This design was run with a modified .lib file in place of the original IHP SG13G2 PDK's. Gate delays, capacitances and power were changed (see the excerpt below), so these are not the results of the original IHP SG13G2. The PDK's .lef, .gds and wire RC files are unchanged.

===== src/rtl/uart_tx.sv =====
// UART transmitter: valid/ready word in, start + LSB-first data + optional parity + stop bits out.
// Optional feature: define UART_TX_HOLD_EN for a one-entry holding register that chains frames.
module uart_tx #(
  parameter int unsigned DATA_BITS   = 8,
  parameter int unsigned BAUD_RATE   = 115200,
  parameter int unsigned SYS_CLK     = 100_000_000,
  parameter int unsigned STOP_BITS   = 1,
  parameter int unsigned HAS_PARITY  = 0,
  parameter int unsigned PARITY_EVEN = 0
) (
  input  logic                 clk,
  input  logic                 reset,
  input  logic                 valid,
  output logic                 ready,
  input  logic [DATA_BITS-1:0] data_in,
  output logic                 tx,
  output logic                 busy
);

  localparam int unsigned N     = SYS_CLK / BAUD_RATE;
  localparam int unsigned CNT_W = (N < 2) ? 1 : $clog2(N);
  localparam int unsigned BIT_W = $clog2(DATA_BITS + 1);

  if (N < 2) begin : g_bad_baud
    $error("uart_tx: SYS_CLK/BAUD_RATE must be at least 2");
  end
  if (STOP_BITS < 1 || STOP_BITS > 3) begin : g_bad_stop
    $error("uart_tx: STOP_BITS must be 1..3");
  end
  if (DATA_BITS < 5 || DATA_BITS > 9) begin : g_bad_data
    $error("uart_tx: DATA_BITS must be 5..9");
  end

  typedef enum logic [2:0] {
    S_IDLE,
    S_START,
    S_DATA,
    S_PARITY,
    S_STOP
  } state_t;

  state_t               state;
  logic [CNT_W-1:0]     cnt;
  logic [BIT_W-1:0]     bit_cnt;
  logic [DATA_BITS-1:0] shift;
  logic                 par_bit;

  logic                 strobe_c;
  logic                 last_stop_c;
  logic                 accept_c;
  logic                 start_frame_c;
  logic [DATA_BITS-1:0] start_word_c;
  logic                 start_par_c;

  assign strobe_c    = (cnt == CNT_W'(N - 1));
  assign last_stop_c = (state == S_STOP) && strobe_c && (bit_cnt == BIT_W'(STOP_BITS - 1));
  assign accept_c    = valid && ready;
  assign start_par_c = (PARITY_EVEN != 0) ? (^start_word_c) : (~^start_word_c);

`ifdef UART_TX_HOLD_EN
  logic                 hold_full;
  logic [DATA_BITS-1:0] hold_data;
  logic                 direct_c;
  logic                 hold_full_next_c;

  // A held word always wins over the input; a new word goes straight to the shifter only when idle and empty.
  always_comb begin
    direct_c         = (state == S_IDLE) && !hold_full;
    start_frame_c    = (hold_full && ((state == S_IDLE) || last_stop_c)) || (accept_c && direct_c);
    start_word_c     = hold_full ? hold_data : data_in;
    hold_full_next_c = hold_full;
    if (start_frame_c && hold_full) hold_full_next_c = 1'b0;
    if (accept_c && !direct_c)      hold_full_next_c = 1'b1;
  end

  always_ff @(posedge clk) begin
    if (reset) begin
      hold_full <= 1'b0;
      hold_data <= '0;
      ready     <= 1'b0;
    end else begin
      hold_full <= hold_full_next_c;
      if (accept_c && !direct_c) hold_data <= data_in;
      ready <= !hold_full_next_c;
    end
  end
`else
  always_comb begin
    start_frame_c = accept_c && (state == S_IDLE);
    start_word_c  = data_in;
  end

  // Ready only while the FSM sits (or is about to sit) in IDLE.
  always_ff @(posedge clk) begin
    if (reset) begin
      ready <= 1'b0;
    end else begin
      ready <= !start_frame_c && ((state == S_IDLE) || last_stop_c);
    end
  end
`endif

  always_ff @(posedge clk) begin
    if (reset) begin
      state   <= S_IDLE;
      cnt     <= '0;
      bit_cnt <= '0;
      shift   <= '0;
      par_bit <= 1'b0;
      tx      <= 1'b1;
      busy    <= 1'b0;
    end else begin
      cnt <= ((state == S_IDLE) || strobe_c) ? '0 : cnt + CNT_W'(1);
      if (start_frame_c) begin
        state   <= S_START;
        cnt     <= '0;
        bit_cnt <= '0;
        shift   <= start_word_c;
        par_bit <= start_par_c;
        tx      <= 1'b0;
        busy    <= 1'b1;
      end else begin
        case (state)
          S_IDLE: begin
            tx   <= 1'b1;
            busy <= 1'b0;
          end
          S_START: begin
            if (strobe_c) begin
              state <= S_DATA;
              tx    <= shift[0];
            end
          end
          S_DATA: begin
            if (strobe_c) begin
              if (bit_cnt == BIT_W'(DATA_BITS - 1)) begin
                bit_cnt <= '0;
                if (HAS_PARITY != 0) begin
                  state <= S_PARITY;
                  tx    <= par_bit;
                end else begin
                  state <= S_STOP;
                  tx    <= 1'b1;
                end
              end else begin
                shift   <= shift >> 1;
                tx      <= shift[1];
                bit_cnt <= bit_cnt + BIT_W'(1);
              end
            end
          end
          S_PARITY: begin
            if (strobe_c) begin
              state <= S_STOP;
              tx    <= 1'b1;
            end
          end
          S_STOP: begin
            if (strobe_c) begin
              if (last_stop_c) begin
                state   <= S_IDLE;
                bit_cnt <= '0;
                busy    <= 1'b0;
              end else begin
                bit_cnt <= bit_cnt + BIT_W'(1);
              end
            end
          end
          default: begin
            state <= S_IDLE;
            tx    <= 1'b1;
            busy  <= 1'b0;
          end
        endcase
      end
    end
  end

endmodule


===== config.mk =====
export PLATFORM = ihp-sg13g2
export DESIGN_NAME = uart_tx
export DESIGN_NICKNAME = d
export VERILOG_FILES = /design/src/rtl/uart_tx.sv
export SDC_FILE = /design/constraint.sdc
export NUM_CORES = 1
export LEC_CHECK = 0
export BUFFER_PORTS_ARGS = -buffer_cell sg13g2_buf_1
export CORE_UTILIZATION = 45
export DETAILED_ROUTE_END_ITERATION = 10
export LIB_FILES = /design/modified/sg13g2_stdcell_typ_1p20V_25C.lib
export PLACE_DENSITY = 0.67
export SLEW_MARGIN = 0
export SYNTH_ARGS = -nofsm -noshare
export SYNTH_HDL_FRONTEND = slang
export SYNTH_SLANG_ARGS = --single-unit
export TNS_END_PERCENT = 10

===== constraint.sdc =====
create_clock -name clk -period 1.41 [get_ports clk]
set_input_delay 0.141 -clock clk [delete_from_list [all_inputs] [get_ports clk]]
set_output_delay 0.141 -clock clk [all_outputs]
set_load 0.05 [all_outputs]

===== ihp-sg13g2_excerpts/config.mk =====
# Excerpt of ihp-sg13g2/config.mk
# The design's config.mk overrides what is set with ?=.
export DONT_USE_CELLS += \
sg13g2_lgcp_1 \
sg13g2_sighold \
sg13g2_slgcp_1 \
sg13g2_dfrbp_2
export MIN_ROUTING_LAYER    ?= Metal2
export MAX_ROUTING_LAYER    ?= Metal5

===== ihp-sg13g2_excerpts/tech.lef =====
# Excerpt of ihp-sg13g2/lef/sg13g2_tech.lef
LAYER Metal2
  TYPE ROUTING ;
  DIRECTION VERTICAL ;
  PITCH 0.48 ;
  WIDTH 0.20 ;
END Metal2
LAYER Metal3
  TYPE ROUTING ;
  DIRECTION HORIZONTAL ;
  PITCH 0.42 ;
  WIDTH 0.20 ;
END Metal3
LAYER Metal4
  TYPE ROUTING ;
  DIRECTION VERTICAL ;
  PITCH 0.48 ;
  WIDTH 0.20 ;
END Metal4
LAYER Metal5
  TYPE ROUTING ;
  DIRECTION HORIZONTAL ;
  PITCH 0.42 ;
  WIDTH 0.20 ;
END Metal5
# Excerpt of ihp-sg13g2/lef/sg13g2_stdcell.lef
SITE CoreSite
  CLASS CORE ;
  SIZE 0.48 BY 3.78 ;
END CoreSite

===== ihp-sg13g2_excerpts/setRC.tcl =====
# Excerpt of ihp-sg13g2/setRC.tcl
# kohm/um and pF/um, for estimates until the routed wires are extracted.
set_layer_rc -layer Metal2 -resistance 2.53519E-03 -capacitance 1.69121E-04
set_layer_rc -layer Metal3 -resistance 1.54329E-03 -capacitance 1.82832E-04
set_layer_rc -layer Metal4 -resistance 6.31424E-04 -capacitance 1.66454E-04
set_layer_rc -layer Metal5 -resistance 6.84051E-04 -capacitance 8.57431E-05
set_wire_rc -signal -resistance 2.07259E-03 -capacitance 1.73072E-04
set_wire_rc -clock -resistance 2.48603E-03 -capacitance 1.44812E-04

===== ihp-sg13g2_excerpts/modified/cells.lib =====
/* modified .lib (not the original values) */
/* Excerpt of the modified library that the flow read. Cells: for some kinds of gate, the type with
   the most instances after synthesis of the first run. It also covers part of the worst setup path
   after layout of the first run. Some of that path's arcs have their delay table, with only the
   index points near the path's slews and loads. Of an arc's conditions, only those that set its
   delay on the path are kept. The other tables are samples, cut to their first index points. Other
   cells, attributes and tables are omitted. */
/* /design/modified/sg13g2_stdcell_typ_1p20V_25C.lib (modified) */
library (sg13g2_stdcell_typ_1p20V_25C) {
  delay_model : table_lookup;
  capacitive_load_unit (1,pf);
  leakage_power_unit : "1pW";
  time_unit : "1ns";
  voltage_unit : "1V";
  input_threshold_pct_fall : 50;
  input_threshold_pct_rise : 50;
  nom_voltage : 1.2;
  output_threshold_pct_fall : 50;
  output_threshold_pct_rise : 50;
  slew_lower_threshold_pct_fall : 20;
  slew_lower_threshold_pct_rise : 20;
  slew_upper_threshold_pct_fall : 80;
  slew_upper_threshold_pct_rise : 80;
  power_lut_template (POWER_7x7ds1) {
    variable_1 : input_transition_time;
    variable_2 : total_output_net_capacitance;
  }
  lu_table_template (TIMING_DELAY_7x7ds1) {
    variable_1 : input_net_transition;
    variable_2 : total_output_net_capacitance;
  }
  power_lut_template (passive_POWER_7x1ds1) {
    variable_1 : input_transition_time;
  }
  cell (sg13g2_a221oi_1) {
    area : 14.5152;
    cell_leakage_power : 168.906;
    pin (Y) {
      direction : "output";
      function : "!((A1*A2)+(B1*B2)+C1)";
      timing () {
        related_pin : "A2";
        timing_sense : negative_unate;
        timing_type : combinational;
        when : "(A1 * B1 * !B2 * !C1)";
        cell_rise (TIMING_DELAY_7x7ds1) {
          index_1 ("0.0186, 0.0966");
          index_2 ("0.001, 0.0234, 0.039");
          values ( \
            "0.106759, 0.286451, 0.409958", \
            "0.133999, 0.314823, 0.438516" \
          );
        }
      }
      internal_power () {
        related_pin : "C1";
        rise_power (POWER_7x7ds1) {
          index_1 ("0.0186, 0.0966, 0.174");
          index_2 ("0.001, 0.0234");
          values ( \
            "0.00360437, 0.00390657", \
            "0.00346579, 0.00367544", \
            "0.00359597, 0.00368022" \
          );
        }
      }
    }
    pin (A1) {
      direction : "input";
      capacitance : 0.00287755;
    }
    pin (A2) {
      direction : "input";
      capacitance : 0.0029124;
    }
    pin (B1) {
      direction : "input";
      capacitance : 0.00283679;
    }
    pin (B2) {
      direction : "input";
      capacitance : 0.00292997;
    }
    pin (C1) {
      direction : "input";
      capacitance : 0.00277022;
    }
  }
  cell (sg13g2_and2_1) {
    area : 9.072;
    cell_leakage_power : 313.751;
    pin (X) {
      direction : "output";
      function : "(A*B)";
    }
    pin (A) {
      direction : "input";
      capacitance : 0.00254256;
    }
    pin (B) {
      direction : "input";
      capacitance : 0.00253612;
    }
  }
  cell (sg13g2_and4_1) {
    area : 14.5152;
    pin (X) {
      direction : "output";
      function : "(A*B*C*D)";
      timing () {
        related_pin : "D";
        timing_sense : positive_unate;
        timing_type : combinational;
        cell_rise (TIMING_DELAY_7x7ds1) {
          index_1 ("0.0186, 0.0966");
          index_2 ("0.001, 0.0234, 0.039");
          values ( \
            "0.153636, 0.244766, 0.294846", \
            "0.184381, 0.275933, 0.325873" \
          );
        }
      }
    }
    pin (A) {
      direction : "input";
      capacitance : 0.00236977;
    }
    pin (B) {
      direction : "input";
      capacitance : 0.00249579;
    }
    pin (C) {
      direction : "input";
      capacitance : 0.00249119;
    }
    pin (D) {
      direction : "input";
      capacitance : 0.00249915;
    }
  }
  cell (sg13g2_buf_1) {
    area : 7.2576;
    cell_leakage_power : 217.324;
    pin (X) {
      direction : "output";
      function : "A";
    }
    pin (A) {
      direction : "input";
      capacitance : 0.00187861;
    }
  }
  cell (sg13g2_buf_4) {
    area : 14.5152;
    pin (X) {
      direction : "output";
      function : "A";
      timing () {
        related_pin : "A";
        timing_sense : positive_unate;
        timing_type : combinational;
        cell_fall (TIMING_DELAY_7x7ds1) {
          index_1 ("0.0186, 0.0966");
          index_2 ("0.001, 0.0936");
          values ( \
            "0.051829, 0.105116", \
            "0.0828714, 0.136996" \
          );
        }
      }
    }
    pin (A) {
      direction : "input";
      capacitance : 0.00307278;
    }
  }
  cell (sg13g2_dfrbpq_1) {
    area : 48.9888;
    cell_leakage_power : 969.98;
    pin (Q) {
      direction : "output";
      function : "IQ";
      timing () {
        related_pin : "CLK";
        timing_sense : non_unate;
        timing_type : rising_edge;
        cell_rise (TIMING_DELAY_7x7ds1) {
          index_1 ("0.0186, 0.0966, 0.174");
          index_2 ("0.001, 0.0234, 0.039");
          values ( \
            "0.225089, 0.319041, 0.381416", \
            "0.279192, 0.373971, 0.436513", \
            "0.316155, 0.41076, 0.473286" \
          );
        }
      }
    }
    pin (CLK) {
      direction : "input";
      capacitance : 0.00243732;
      internal_power () {
        rise_power (passive_POWER_7x1ds1) {
          index_1 ("0.0186, 0.0966, 0.174");
          values ( \
            "0.00938978, 0.00906142, 0.00908386" \
          );
        }
      }
    }
    pin (D) {
      direction : "input";
      capacitance : 0.00124927;
    }
    pin (RESET_B) {
      direction : "input";
      capacitance : 0.00447626;
    }
    ff (IQ,IQN) {
      clear : "RESET_B'";
      clocked_on : "CLK";
      next_state : "D";
    }
  }
  cell (sg13g2_inv_1) {
    area : 5.4432;
    cell_leakage_power : 71.8236;
    pin (Y) {
      direction : "output";
      function : "!(A)";
      timing () {
        related_pin : "A";
        timing_sense : negative_unate;
        timing_type : combinational;
        cell_rise (TIMING_DELAY_7x7ds1) {
          index_1 ("0.0186, 0.0966");
          index_2 ("0.001, 0.0234");
          values ( \
            "0.0259115, 0.10697", \
            "0.0501901, 0.160498" \
          );
        }
      }
    }
    pin (A) {
      direction : "input";
      capacitance : 0.00286745;
    }
  }
  cell (sg13g2_mux2_1) {
    area : 18.144;
    cell_leakage_power : 288.217;
    pin (X) {
      direction : "output";
      function : "(!S*A0)+(S*A1)";
      timing () {
        related_pin : "A0";
        timing_sense : positive_unate;
        timing_type : combinational;
        cell_rise (TIMING_DELAY_7x7ds1) {
          index_1 ("0.0186, 0.0966");
          index_2 ("0.001, 0.0234");
          values ( \
            "0.0653205, 0.123709", \
            "0.0946831, 0.153347" \
          );
        }
      }
    }
    pin (A0) {
      direction : "input";
      capacitance : 0.00250249;
    }
    pin (A1) {
      direction : "input";
      capacitance : 0.00259615;
    }
    pin (S) {
      direction : "input";
      capacitance : 0.00454528;
    }
  }
  cell (sg13g2_nand2_1) {
    area : 7.2576;
    cell_leakage_power : 108.869;
    pin (Y) {
      direction : "output";
      function : "!(A*B)";
    }
    pin (A) {
      direction : "input";
      capacitance : 0.00277049;
    }
    pin (B) {
      direction : "input";
      capacitance : 0.002859;
    }
  }
  cell (sg13g2_nand4_1) {
    area : 10.8864;
    pin (Y) {
      direction : "output";
      function : "!(A*B*C*D)";
      timing () {
        related_pin : "A";
        timing_sense : negative_unate;
        timing_type : combinational;
        cell_fall (TIMING_DELAY_7x7ds1) {
          index_1 ("0.0186, 0.0966");
          index_2 ("0.001, 0.0234");
          values ( \
            "0.0777134, 0.321246", \
            "0.113266, 0.366521" \
          );
        }
      }
    }
    pin (A) {
      direction : "input";
      capacitance : 0.00275619;
    }
    pin (B) {
      direction : "input";
      capacitance : 0.00288993;
    }
    pin (C) {
      direction : "input";
      capacitance : 0.00290791;
    }
    pin (D) {
      direction : "input";
      capacitance : 0.00287937;
    }
  }
  cell (sg13g2_nor2_1) {
    area : 7.2576;
    cell_leakage_power : 158.384;
    pin (Y) {
      direction : "output";
      function : "!(A+B)";
      internal_power () {
        related_pin : "B";
        rise_power (POWER_7x7ds1) {
          index_1 ("0.0186, 0.0966");
          index_2 ("0.001, 0.0234");
          values ( \
            "0.00122381, 0.00145271", \
            "0.0011781, 0.00131394" \
          );
        }
      }
    }
    pin (A) {
      direction : "input";
      capacitance : 0.00252376;
    }
    pin (B) {
      direction : "input";
      capacitance : 0.00242282;
    }
  }
  cell (sg13g2_nor3_1) {
    area : 9.072;
    pin (Y) {
      direction : "output";
      function : "!(A+B+C)";
      timing () {
        related_pin : "C";
        timing_sense : negative_unate;
        timing_type : combinational;
        cell_fall (TIMING_DELAY_7x7ds1) {
          index_1 ("0.0966, 0.174");
          index_2 ("0.001, 0.0234");
          values ( \
            "0.0711351, 0.179165", \
            "0.0897155, 0.230681" \
          );
        }
      }
    }
    pin (A) {
      direction : "input";
      capacitance : 0.00249911;
    }
    pin (B) {
      direction : "input";
      capacitance : 0.00250848;
    }
    pin (C) {
      direction : "input";
      capacitance : 0.00240597;
    }
  }
  cell (sg13g2_o21ai_1) {
    area : 9.072;
    cell_leakage_power : 217.821;
    pin (Y) {
      direction : "output";
      function : "!((A1+A2)*B1)";
      timing () {
        related_pin : "A1";
        timing_sense : negative_unate;
        timing_type : combinational;
        cell_rise (TIMING_DELAY_7x7ds1) {
          index_1 ("0.0186, 0.0966");
          index_2 ("0.001, 0.0234, 0.039");
          values ( \
            "0.0534732, 0.178902, 0.264787", \
            "0.0762786, 0.204826, 0.290938" \
          );
        }
      }
    }
    pin (A1) {
      direction : "input";
      capacitance : 0.00236009;
    }
    pin (A2) {
      direction : "input";
      capacitance : 0.00233842;
    }
    pin (B1) {
      direction : "input";
      capacitance : 0.00224674;
    }
  }
  cell (sg13g2_or4_1) {
    area : 14.5152;
    cell_leakage_power : 227.119;
    pin (X) {
      direction : "output";
      function : "(A+B+C+D)";
      timing () {
        related_pin : "A";
        timing_sense : positive_unate;
        timing_type : combinational;
        cell_fall (TIMING_DELAY_7x7ds1) {
          index_1 ("0.0966, 0.174, 0.3294");
          index_2 ("0.001, 0.0234");
          values ( \
            "0.250762, 0.353358", \
            "0.273051, 0.376386", \
            "0.3063, 0.412175" \
          );
        }
      }
    }
    pin (A) {
      direction : "input";
      capacitance : 0.00194089;
    }
    pin (B) {
      direction : "input";
      capacitance : 0.00187286;
    }
    pin (C) {
      direction : "input";
      capacitance : 0.00184829;
    }
    pin (D) {
      direction : "input";
      capacitance : 0.00178672;
    }
  }
  cell (sg13g2_tiehi) {
    area : 7.2576;
    cell_leakage_power : 83.6152;
    pin (L_HI) {
      direction : "output";
      function : "1";
    }
  }
  cell (sg13g2_xnor2_1) {
    area : 14.5152;
    cell_leakage_power : 243.459;
    pin (Y) {
      direction : "output";
      function : "!(A^B)";
      timing () {
        related_pin : "A";
        timing_sense : non_unate;
        timing_type : combinational;
        cell_rise (TIMING_DELAY_7x7ds1) {
          index_1 ("0.0186, 0.0966");
          index_2 ("0.001, 0.0234, 0.039");
          values ( \
            "0.0462367, 0.158453, 0.234895", \
            "0.0696471, 0.185796, 0.262547" \
          );
        }
      }
    }
    pin (A) {
      direction : "input";
      capacitance : 0.00444121;
    }
    pin (B) {
      direction : "input";
      capacitance : 0.00401976;
    }
  }
}

The following results are with the modified .lib, not the original.
# == The excerpt's cells in the synthesized netlist of the first run ==
# synth_cell_usage
cell_type,count,area_um2
dfrbpq_1,28,1371.7
nor2_1,25,181.4
nor3_1,12,108.9
buf_1,9,65.3
inv_1,9,49.0
a221oi_1,7,101.6
xnor2_1,7,101.6
nand2_1,7,50.8
and2_1,5,45.4
o21ai_1,4,36.3
and4_1,3,43.5
or4_1,3,43.5
nand4_1,2,21.8
mux2_1,1,18.1
buf_4,1,14.5
tiehi,1,7.3
types not in the excerpt (11),47,506.2
all cells,171,2766.9

# == Cell delays on the worst setup path of the routed design of the first run ==
# Loads are pin plus wire capacitance. Wire resistance can move a delay away from a plain table lookup.
# layout_path_start
kind,register -> register
launch_clock_arrival_ns,0.1539
# layout_path_arcs
cell_type,arc,edge_in_out,input_wire_delay_ns,in_slew_ns,fanout,output_load_pF,cell_delay_ns
dfrbpq_1,CLK -> Q,rise -> rise,0.0000,0.0370,2,0.0076,0.2656
and4_1,D -> X,rise -> rise,0.0001,0.0590,2,0.0112,0.2112
nand4_1,A -> Y,rise -> fall,0.0002,0.0754,2,0.0072,0.1724
or4_1,A -> X,fall -> fall,0.0001,0.1590,1,0.0047,0.2860
buf_4,A -> X,fall -> fall,0.0000,0.0554,8,0.0351,0.0858
a221oi_1,A2 -> Y,fall -> rise,0.0009,0.0341,1,0.0053,0.1469
nor3_1,C -> Y,rise -> fall,0.0000,0.1206,1,0.0021,0.0828
# layout_capture
t_arrival_ns,1.4059
required_time_ns,1.3895
path_slack_ns,-0.0164

The following results are with the modified .lib, not the original.
==> key figures, run 1 <==
Placement
  • HPWL Detailed: 3.697 mm
  • IO Port Bufs: 13
  • RePlAce Congestion: 0.4729
  • Number of placed instances, taps included: 240
  • Placement Cell Area: 0.003268 mm²

Setup path
  • Category of the worst setup path launch point: register
  • Endpoint required time on the critical path: 1.39 ns
  • Worst reg2reg path endpoint: shift[5]
  • Maximum net fanout on the critical path: 8
  • Flop-to-flop setup slack: -0.02 ns
  • Number of cells traversed by the worst register-to-register path: 6
  • WS Path Type: register to register
  • Launching point of the worst reg2reg path: cnt[6]
  • Crit. End Element: register
  • Data arrival time of the worst path: between 1 and 1.5 ns

Clock network
  • TritonCTS clock tree: done
  • Number of sinks driven by the clock tree: 28
  • Clock Path Buffers: 2
  • Clock transition at path regs: around 0.040 ns
  • Count of hold buffers inserted by post-cts repair: 0
  • Clock latency on the worst-skew pair: ~0.16 ns
  • Number of buffers created by CTS: 5
  • Number of H-tree levels: 2
  • Root buf cell: sg13g2_buf_4

Global route
  • Number of antenna violations at the first check in global routing: 0
  • All-Layer GR Usage: ~5.4%
  • Number of global-route vias before repair: 1,347
  • First-pass GRT wire length: 7.632 mm
  • Pin count of the biggest net entering global routing: 9
  • Overall overflow remaining after global route: 0

Detailed routing
  • Wire length per cell: 18.47 µm
  • Total via count after detailed routing: 1,365
  • Count of routing violations after the opening detailed-route iteration: 55
  • Post-detailed-routing wire length: 4.617 mm
  • Total Metal4 wirelength after detailed routing: 51 µm
  • Metal3 routed wirelength: 1.922 mm
  • Number of search-and-repair iterations in the first detailed-routing pass: 4
  • Number of routed nets with antenna violations: 0
  • Routed Metal2 length: 2.644 mm
  • Post-route DRC violation count: 0
  • Via density: about 5.5
  • Highest signal layer in the routed design: Metal4

Final layout
  • Layout fillers: between 300 and 400
  • Final-stage net count: 260
  • Number of antenna diodes: 0
  • Final Instance Count excl. Fillers: 250
  • Area of all placed cells without fillers: 0.003498 mm²
  • Share of post-route cells with drive strength above 1: 11.20%
  • Signed area change from the synthesized netlist to the final layout: 26.43%

Synth
  • Post-Synthesis Cell Area: 0.002767 mm²
  • Library cell occupying the most area in the post-synthesis netlist: sg13g2_dfrbpq_1
  • Top area cells in the synthesized netlist: sg13g2_dfrbpq_1, sg13g2_nor2_1, sg13g2_nor4_1, sg13g2_nor3_1, sg13g2_a221oi_1
  • Commonest cells in the netlist: sg13g2_dfrbpq_1, sg13g2_nor2_1, sg13g2_nor4_1
  • Proportion of netlist area held by the largest area contributor: 49.57%
  • Dominant synthesized flop cell: sg13g2_dfrbpq_1
  • Most frequent cell after synthesis: sg13g2_dfrbpq_1
  • Cell count after synthesis: roughly 170
  • Synth cell types: 27
  • Share of synthesized area occupied by flip-flops and latches: around 50%
  • Syn Area/Cell: 16.18 µm²
  • Synth warn: 1
  • Flop and latch count out of synthesis: 28

Die
  • Num ports: 14
  • Starting density of the core: 47.07%
  • Die span in y: around 110 µm
  • Floorplan Core Area: 0.005879 mm²
  • Well-tap cell count: 0
  • Die ar.: 0.01286 mm²
  • Core Rows: 20
  • DIE WIDTH: 113.4 µm

Worst hold path
  • Hold path start: data_in[7]
  • Number of cells on the worst hold path: 3
  • Hold WC Path Type: input port to register
  • Capture endpoint of the worst hold path: shift[7]

Power
  • Post-route total power: 1.302 mW
  • Internal portion of total power: 1.073 mW
  • Peak ir drop on the vdd network: roughly 0.0040 V
  • Combinational cell fraction of total power: approximately 7.4%
  • Clock network power share: 19.7%
  • Share of total power in sequential cells: between 70 and 80%
  • Switching part of the total: 17.59%
  • Pwr/cell area: between 300 and 400 mW/mm²
  • Leakage power figure: around 240 nW
  • NetSw: 0.2290 mW

Run
  • Max-capacitance violation count: 0

Timing
  • Max-fanout violation count: 0
  • Max-slew headroom at the worst pin: about 90%
  • Slew at the pin closest to its max-slew limit: between 0.2 and 0.3 ns
  • Worst clock skew: 0.005445 ns
  • Timing-limited maximum frequency: around 700 MHz
  • Hold violation count in the final report: 0
  • Final count of pins violating max slew: 0
  • Setup ws final: -0.01637 ns
  • Setup repair after global routing missed its margin: yes
  • Total setup violations reported at the end of the flow: 4
  • Minimum clock period after layout: approximately 1.4 ns
  • Final critical-path share of the clock period: 101.2%

Outcome
  • Outcome: finished with violations
  • Failing checks: negative setup slack
## what timing repair did
action	4_1_cts	5_1_grt
gates resized for setup	6	13
setup buffers	1	3
pin swaps	11	9
endpoints found under the setup margin	7	26
## state kept, by name (all words and copies together), names as in the netlist
name     flops
ready        1
busy         1
bit_cnt      4
cnt         10
state        3
shift        8
tx           1
## final cells by class
cell class / count / area [µm²] / share of cell area, %
clock buffers: 8 / 94.35 / 2.697
multi-input cells: 123 / 1370 / 39.16
inverters: 9 / 48.99 / 1.400
repair buffers: 54 / 406.4 / 11.62
tie cells: 28 / 203.2 / 5.809
flip-flops and latches: 28 / 1375 / 39.32
## routing by layer
layer	up-vias	track usage, %
Metal1	754	-
Metal5	-	0
Metal4	0	0
Metal3	12	7.968
Metal2	599	14.34
## how the worst max path moves through the flow
stage               startpoint        to  slack [ns]  cells after the start
floorplan               cnt[8]  shift[1]       -0.06                      6
global placement        cnt[8]  shift[2]      -0.007                      6
detailed placement  bit_cnt[2]  shift[6]       -0.04                      7
CTS                     cnt[5]  shift[4]      -0.005                      6
global route            cnt[6]  shift[5]       -0.12                      6
finish                  cnt[6]  shift[5]       -0.02                      6
## placed cells by master, fill, tap and decap left out, types with 5 or more instances in the layout
master	instances
sg13g2_nand3_1	5
sg13g2_tiehi	28
sg13g2_inv_1	9
sg13g2_and2_1	5
sg13g2_nor4_1	7
sg13g2_nand2_1	7
sg13g2_buf_4	6
sg13g2_nand2b_1	5
sg13g2_nor2_1	23
sg13g2_nor3_1	8
sg13g2_buf_1	52
sg13g2_nor2b_1	5
sg13g2_nor4_2	7
sg13g2_xnor2_1	7
sg13g2_a21oi_1	6
sg13g2_a221oi_1	7
sg13g2_xor2_1	5
sg13g2_dfrbpq_1	26
## critical path, cell delays in order, from the launching register on
cell and delay [ns]:
sg13g2_dfrbpq_1 0.27, sg13g2_and4_1 0.21, sg13g2_nand4_1 0.17, sg13g2_or4_1 0.29, sg13g2_buf_4 0.09, sg13g2_a221oi_1 0.15, sg13g2_nor3_1 0.08
## power by group through the flow
stage	Sequential [mW]	Combinational (mW)	Clock, mW
6_report	0.950	0.0962	0.256
5_1_grt	0.951	0.111	0.295
4_1_cts	0.949	0.0938	0.267
3_5_place_dp	0.960	0.0916	0
3_3_place_gp	0.959	0.0890	0
2_1_floorplan	0.968	0.0515	0
## cell families after synthesis
group | synth area share, %
AO/OA/AOI/OAI | 7.343
XOR/XNOR | 6.295
buffers and inverters | 4.656
flip-flops | 49.57
multiplexers | 0.6557
other | 0.2623
AND/OR/NAND/NOR | 31.21
## metrics by stage
stage	util (%)	setup WS, ns	hold slack (ns)	setup TNS, ns
2_1_floorplan	-	-0.06263	0.2297	-0.4364
3_3_place_gp	55.59	-0.006925	0.3288	-0.006925
3_5_place_dp	55.59	-0.03925	0.3400	-0.1590
4_1_cts	58.18	-0.005493	0.1722	-0.008457
5_1_grt	59.51	-0.1241	0.1713	-1.038
6_report	59.51	-0.01637	0.1772	-0.04374
Note: power is estimated with default switching activity, not from simulation.
==> run 2: changes to the inputs <==
Settings changed: CELL_PAD_IN_SITES_DETAIL_PLACEMENT set to 1, CELL_PAD_IN_SITES_GLOBAL_PLACEMENT set to 1, CORE_UTILIZATION 45 to 42, PLACE_DENSITY 0.67 to unset, PLACE_DENSITY_LB_ADDON set to 0.1.
The following results are with the modified .lib, not the original.
==> run 2 against run 1 <==
Compared with the run above:
- the flow still finishes with violations (negative setup slack)
- worst setup slack worse by 0.054 ns
- sequential power hardly changed
- largest cell class unchanged
- clock skew is 0.0040 ns lower
- maximum frequency is 3.6% lower
- hold slack worse by 0.0045 ns
- global-route usage is 0.39 points higher
- critical path depth is 1 higher
- sequential cell count stayed put
- final cell count is 1.2% lower
- combinational power is 4% higher
- highest routed layer unchanged
- clock power is 4% higher
- sequential share of layout area is 0.78 points higher
==> key figures, run 2 (same netlist as run 1, synthesis figures left out) <==
Timing
  • Setup repair after global routing missed its margin: yes (unchanged)
  • Total setup violations reported at the end of the flow: 10 (was 4)
  • Max-fanout violation count: 0 (unchanged)
  • Max-slew headroom at the worst pin: 90.07% (was 88.92%)
  • Final critical-path share of the clock period: 105.0% (was 101.2%)
  • Minimum clock period after layout: 1.480 ns (was 1.426 ns)
  • Slew at the pin closest to its max-slew limit: 0.2490 ns (was 0.2777 ns)
  • Worst clock skew: 0.001454 ns (was 0.005445 ns)
  • Final count of pins violating max slew: 0 (unchanged)
  • Hold violation count in the final report: 0 (unchanged)
  • Timing-limited maximum frequency: 675.5 MHz (was 701.1 MHz)
  • Setup ws final: -0.07031 ns (was -0.01637 ns)

Final layout
  • Commonest non-fill, non-tap cell in the layout: sg13g2_buf_1 (unchanged)
  • Number of flip-flops in the largest register: 10 (unchanged)
  • Most used cells in the layout excluding fill and tap cells: sg13g2_buf_1, sg13g2_tiehi, sg13g2_dfrbpq_1 (unchanged)
  • Register name with the most flops: cnt (unchanged)
  • Top Registers: cnt x10, shift x8, bit_cnt x4 (unchanged)
  • Layout fillers: 451 (was 328)
  • Post-layout utilization of the core: 53.66% (was 59.51%)
  • Signed area change from the synthesized netlist to the final layout: 24.13% (was 26.43%)
  • Share of post-route cells with drive strength above 1: 10.53% (was 11.20%)
  • Number of antenna diodes: 0 (unchanged)
  • Final-stage net count: 257 (was 260)

Setup path
  • Maximum net fanout on the critical path: 8 (unchanged)
  • WS Path Type: register to register (unchanged)
  • Endpoint required time on the critical path: 1.39 ns (about the same)
  • Crit. End Element: register (unchanged)
  • Data arrival time of the worst path: 1.46 ns (was 1.41 ns)
  • Category of the worst setup path launch point: register (unchanged)

Die
  • Starting density of the core: 43.23% (was 47.07%)
  • Num ports: 14 (unchanged)
  • DIE WIDTH: 116.2 µm (was 113.4 µm)
  • Die ar.: 0.01349 mm² (was 0.01286 mm²)
  • Core Rows: 21 (was 20)
  • Well-tap cell count: 0 (unchanged)
  • Die span in y: 116.2 µm (was 113.4 µm)
  • Floorplan Core Area: 0.006401 mm² (was 0.005879 mm²)

Clock network
  • Number of buffers created by CTS: 5 (unchanged)
  • TritonCTS clock tree: done (unchanged)
  • Clock transition at path regs: 0.04 ns (about the same)
  • Number of sinks driven by the clock tree: 28 (unchanged)
  • Number of H-tree levels: 2 (unchanged)
  • Clock Path Buffers: 2 (unchanged)
  • Clock latency on the worst-skew pair: 0.16 ns (about the same)
  • Root buf cell: sg13g2_buf_4 (unchanged)

Global route
  • Overall overflow remaining after global route: 0 (unchanged)
  • Number of antenna violations at the first check in global routing: 0 (unchanged)
  • All-Layer GR Usage: 5.778% (was 5.387%)
  • First-pass GRT wire length: 9.028 mm (was 7.632 mm)
  • Number of global-route vias before repair: 1,437 (was 1,347)
  • Pin count of the biggest net entering global routing: 9 (unchanged)

Placement
  • HPWL Detailed: 4.206 mm (was 3.697 mm)
  • Pre-CTS worst setup slack: -0.1221 ns (was -0.03925 ns)
  • IO Port Bufs: 13 (unchanged)
  • RePlAce Congestion: 0.4665 (was 0.4729)

Detailed routing
  • Count of routing violations after the opening detailed-route iteration: 30 (was 55)
  • Via density: 5.571 (was 5.460)
  • Number of routed nets with antenna violations: 0 (unchanged)
  • Wire length per cell: 22.51 µm (was 18.47 µm)
  • Total via count after detailed routing: 1,376 (was 1,365)
  • Post-route DRC violation count: 0 (unchanged)
  • Post-detailed-routing wire length: 5.559 mm (was 4.617 mm)
  • Number of search-and-repair iterations in the first detailed-routing pass: 4 (unchanged)

Power
  • Pwr/cell area: 383.0 mW/mm² (was 372.3 mW/mm²)
  • Leakage power figure: 262.1 nW (was 244.6 nW)
  • Peak ir drop on the vdd network: 0.002110 V (was 0.004018 V)

Worst hold path
  • Hold WC Path Type: input port to register (unchanged)

Outcome
  • Failing checks: negative setup slack (unchanged)
  • Outcome: finished with violations (unchanged)

Run
  • Max-capacitance violation count: 0 (unchanged)
run 2: cell types whose count changed in the layout (fill, tap and decap cells not counted), sizes merged:
| cell | before | now |
|---|---|---|
| buf | 62 | 59 |
run 2: what timing repair did:
| action | 4_1_cts | 5_1_grt |
|---|---|---|
| resized for setup | 7 | 7 |
| setup buffers | 3 | 2 |
| hold buffers | 0 | 0 |
| pin swaps | 12 | 5 |
| endpoints found under the setup margin | 12 | 23 |
run 2: where the power goes:
| part | switching [mW] | internal [mW] |
|---|---|---|
| clock | 0.162 | 0.104 |
| combinational | 0.0706 | 0.0297 |
| sequential | 0.00920 | 0.939 |
run 2: area by class of cell:
cell class	instances	area (µm²)	share of cell area (%)
clock buffers	8	94.35	2.747
flip-flops and latches	28	1377	40.10
repair buffers	51	388.3	11.30
tie cells	28	203.2	5.917
multi-input cells	123	1323	38.51
inverters	9	48.99	1.426
run 2: per-layer routing:
| layer | share of wire, % | wire (µm) | vias up | GRT usage (%) |
|---|---|---|---|---|
| Metal1 | - | - | 746 | - |
| Metal2 | 61 | 3388 | 620 | 16.47 |
| Metal3 | 38 | 2139 | 10 | 7.828 |
| Metal4 | 0.56 | 31 | 0 | 0 |
| Metal5 | 0 | 0 | - | 0 |
run 2: path summary, 6_finish.rpt:
path	startpoint	end	slack, ns	depth (start not counted)
setup / recovery	cnt[0]	shift[5]	-0.07	7
hold / removal	data_in[7]	shift[7]	0.17	3
setup reg to reg	cnt[0]	shift[5]	-0.07	7
hold reg to reg	shift[7]	shift[7]	0.44	2
run 2: per-stage QoR:
| step | power (mW) | instance area (µm²) | hold slack (ns) | TNS (ns) | std cells |
|---|---|---|---|---|---|
| floorplan | 1.019 | 2965 | 0.2297 | -0.4364 | 198 |
| finish | 1.315 | 3435 | 0.1727 | -0.3843 | 247 |
| detailed placement | 1.056 | 3237 | 0.3474 | -0.5845 | 235 |
| global route | 1.367 | 3435 | 0.1919 | -1.909 | 247 |
| global placement | 1.050 | 3237 | 0.3305 | -0.08511 | 235 |
| CTS | 1.321 | 3393 | 0.1754 | -0.2192 | 245 |
run 2: worst max-delay path: stages (launching register included):
cell and delay [ns]:
sg13g2_dfrbpq_2 0.28, sg13g2_and4_1 0.20, sg13g2_nand4_1 0.16, sg13g2_buf_1 0.09
sg13g2_or4_1 0.22, sg13g2_buf_4 0.09, sg13g2_a221oi_1 0.17, sg13g2_nor3_2 0.08
==> run 3: changes to the inputs <==
Settings changed: CORE_MARGIN set to 30.
The following results are with the modified .lib, not the original.
==> run 3 against run 2 <==
Compared with the run above:
- the flow still finishes with violations (negative setup slack)
- global-route usage decreased by 1.9 points
- clock skew about the same
- power decreased by 0.56%
- sequential share of layout area decreased by 0.26 points
- register-to-register slack improved by 0.03 ns
- clock-buffer cell count unchanged
- critical path type unchanged
==> key figures, run 3 (same netlist as run 1, synthesis figures left out) <==
Outcome
  • Outcome: finished with violations (unchanged)
  • Failing checks: negative setup slack (unchanged)

Placement
  • HPWL Detailed: 4.348 mm (was 4.206 mm)
  • RePlAce Congestion: 0.4715 (was 0.4665)
  • Placement Cell Area: 0.003246 mm² (was 0.003237 mm²)
  • Number of placed instances, taps included: 237 (was 235)
  • IO Port Bufs: 13 (unchanged)

Setup path
  • Worst stage delay on the critical path: 0.27 ns (was 0.28 ns)
  • Endpoint required time on the critical path: 1.39 ns (about the same)
  • Data arrival time of the worst path: 1.43 ns (was 1.46 ns)
  • WS Path Type: register to register (unchanged)
  • Crit. End Element: register (unchanged)
  • Maximum net fanout on the critical path: 8 (unchanged)
  • Category of the worst setup path launch point: register (unchanged)
  • Flop-to-flop setup slack: -0.04 ns (was -0.07 ns)
  • Slowest cell on the critical path: sg13g2_dfrbpq_1 (was sg13g2_dfrbpq_2)
  • Crit-path cells: and4_1 -> nand4_1 -> or4_1 -> buf_4 -> a221oi_1 -> nor3_1 (was and4_1 -> nand4_1 -> buf_1 -> or4_1 -> buf_4 -> a221oi_1 -> nor3_2)

Timing
  • Slew at the pin closest to its max-slew limit: 0.2434 ns (was 0.2490 ns)
  • Worst clock skew: 0.001526 ns (was 0.001454 ns)
  • Hold violation count in the final report: 0 (unchanged)
  • Minimum clock period after layout: 1.450 ns (was 1.480 ns)
  • Setup repair after global routing missed its margin: yes (unchanged)
  • Total setup violations reported at the end of the flow: 9 (was 10)
  • Max-fanout violation count: 0 (unchanged)
  • Final critical-path share of the clock period: 102.8% (was 105.0%)
  • Max-slew headroom at the worst pin: 90.29% (was 90.07%)
  • Timing-limited maximum frequency: 689.6 MHz (was 675.5 MHz)
  • Final count of pins violating max slew: 0 (unchanged)
  • Setup ws final: -0.04006 ns (was -0.07031 ns)

Power
  • Peak ir drop on the vdd network: 0.001988 V (was 0.002110 V)
  • Clock network power share: 19.8% (was 20.3%)
  • Internal portion of total power: 1.074 mW (was 1.073 mW)
  • Pwr/cell area: 377.8 mW/mm² (was 383.0 mW/mm²)
  • Combinational cell fraction of total power: 7.6% (about the same)
  • Share of total power in sequential cells: 72.6% (was 72.1%)
  • Leakage power figure: 255.4 nW (was 262.1 nW)
  • Switching part of the total: 17.88% (was 18.40%)
  • NetSw: 0.2338 mW (was 0.2421 mW)

Detailed routing
  • Number of search-and-repair iterations in the first detailed-routing pass: 4 (unchanged)
  • Count of routing violations after the opening detailed-route iteration: 68 (was 30)
  • Wire length per cell: 22.88 µm (was 22.51 µm)
  • Total via count after detailed routing: 1,393 (was 1,376)
  • Post-route DRC violation count: 0 (unchanged)
  • Via density: 5.594 (was 5.571)
  • Routed Metal2 length: 3.379 mm (was 3.388 mm)
  • Total Metal4 wirelength after detailed routing: 52 µm (was 31 µm)
  • Number of routed nets with antenna violations: 0 (unchanged)
  • Post-detailed-routing wire length: 5.696 mm (was 5.559 mm)
  • Metal3 routed wirelength: 2.264 mm (was 2.139 mm)

Clock network
  • Clock transition at path regs: 0.04 ns (about the same)
  • Clock Path Buffers: 2 (unchanged)
  • Root buf cell: sg13g2_buf_4 (unchanged)
  • Number of buffers created by CTS: 5 (unchanged)
  • Clock latency on the worst-skew pair: 0.16 ns (about the same)
  • TritonCTS clock tree: done (unchanged)
  • Number of sinks driven by the clock tree: 28 (unchanged)
  • Number of H-tree levels: 2 (unchanged)

Global route
  • Number of antenna violations at the first check in global routing: 0 (unchanged)
  • First-pass GRT wire length: 8.978 mm (was 9.028 mm)
  • All-Layer GR Usage: 3.920% (was 5.778%)
  • Overall overflow remaining after global route: 0 (unchanged)
  • Pin count of the biggest net entering global routing: 9 (unchanged)
  • Number of global-route vias before repair: 1,489 (was 1,437)

Final layout
  • Register name with the most flops: cnt (unchanged)
  • Number of flip-flops in the largest register: 10 (unchanged)
  • Commonest non-fill, non-tap cell in the layout: sg13g2_buf_1 (unchanged)
  • Number of antenna diodes: 0 (unchanged)
  • Top Registers: cnt x10, shift x8, bit_cnt x4 (unchanged)
  • Share of post-route cells with drive strength above 1: 11.24% (was 10.53%)
  • Area of all placed cells without fillers: 0.003462 mm² (was 0.003435 mm²)
  • Final Instance Count excl. Fillers: 249 (was 247)
  • Most used cells in the layout excluding fill and tap cells: sg13g2_buf_1, sg13g2_tiehi, sg13g2_dfrbpq_1 (unchanged)
  • Final-stage net count: 259 (was 257)
  • Signed area change from the synthesized netlist to the final layout: 25.11% (was 24.13%)

Die
  • Die span in y: 141.2 µm (was 116.2 µm)
  • Die ar.: 0.01993 mm² (was 0.01349 mm²)
  • DIE WIDTH: 141.2 µm (was 116.2 µm)
  • Floorplan Core Area: 0.006401 mm² (unchanged)
  • Num ports: 14 (unchanged)
  • Core Rows: 21 (unchanged)
  • Starting density of the core: 43.23% (unchanged)
  • Well-tap cell count: 0 (unchanged)

Run
  • Max-capacitance violation count: 0 (unchanged)

Worst hold path
  • Hold WC Path Type: input port to register (unchanged)
-- run 3: what timing repair did --
item | CTS | global route
resized for setup | 4 | 15
hold endpoints to repair | 0 | 0
setup buffers | 2 | 2
endpoints found under the setup margin | 12 | 23
pin swaps | 9 | 8
hold buffers | 0 | 0
-- run 3: final timing paths --
check                                 from       end  cells after the start
worst max-delay path                cnt[0]  shift[1]                      6
worst min register to register    shift[7]  shift[7]                      2
worst max register to register      cnt[0]  shift[1]                      6
worst min-delay path            data_in[7]  shift[7]                      3
-- run 3: area by class of cell --
type,count,area (µm²)
repair buffers,53,402.8
tie cells,28,203.2
inverters,9,48.99
flip-flops and latches,28,1379
multi-input cells,123,1334
fillers,459,2939
clock buffers,8,94.35
-- run 3: stage by stage --
stage                     utilization, %  hold WS [ns]  setup WS, ns  TNS [ns]  total power, mW
final                              54.08        0.1679      -0.04006   -0.1730            1.308
after global routing               54.08        0.1731       -0.1272    -1.427            1.364
after CTS                          52.81        0.1610      -0.02884  -0.05870            1.320
after detailed placement           50.71        0.3361      -0.06864   -0.3881            1.055
after global placement             50.71        0.3323      -0.01216  -0.01896            1.050
after floorplan                        -        0.2297      -0.06263   -0.4364            1.019
-- run 3: power by group through the flow --
| stage | Clock, mW | Sequential [mW] | Combinational (mW) |
|---|---|---|---|
| 2_1_floorplan | 0 | 0.968 | 0.0515 |
| 3_3_place_gp | 0 | 0.958 | 0.0922 |
| 3_5_place_dp | 0 | 0.959 | 0.0957 |
| 4_1_cts | 0.275 | 0.948 | 0.0968 |
| 5_1_grt | 0.302 | 0.949 | 0.113 |
| 6_report | 0.259 | 0.949 | 0.0997 |
-- run 3: worst max-delay path: cells and delay by family (launching register included) --
kind	cells	cell delay, ns
DFF	1	0.27
AOI/OAI and AO/OA	1	0.13
buffers and inverters	1	0.09
and+or+nand+nor	4	0.79
-- run 3: routing by layer --
metal	part of all wire (%)	track usage (%)
Metal5	0	0
Metal4	0.91	0
Metal3	40	5.924
Metal2	59	10.25
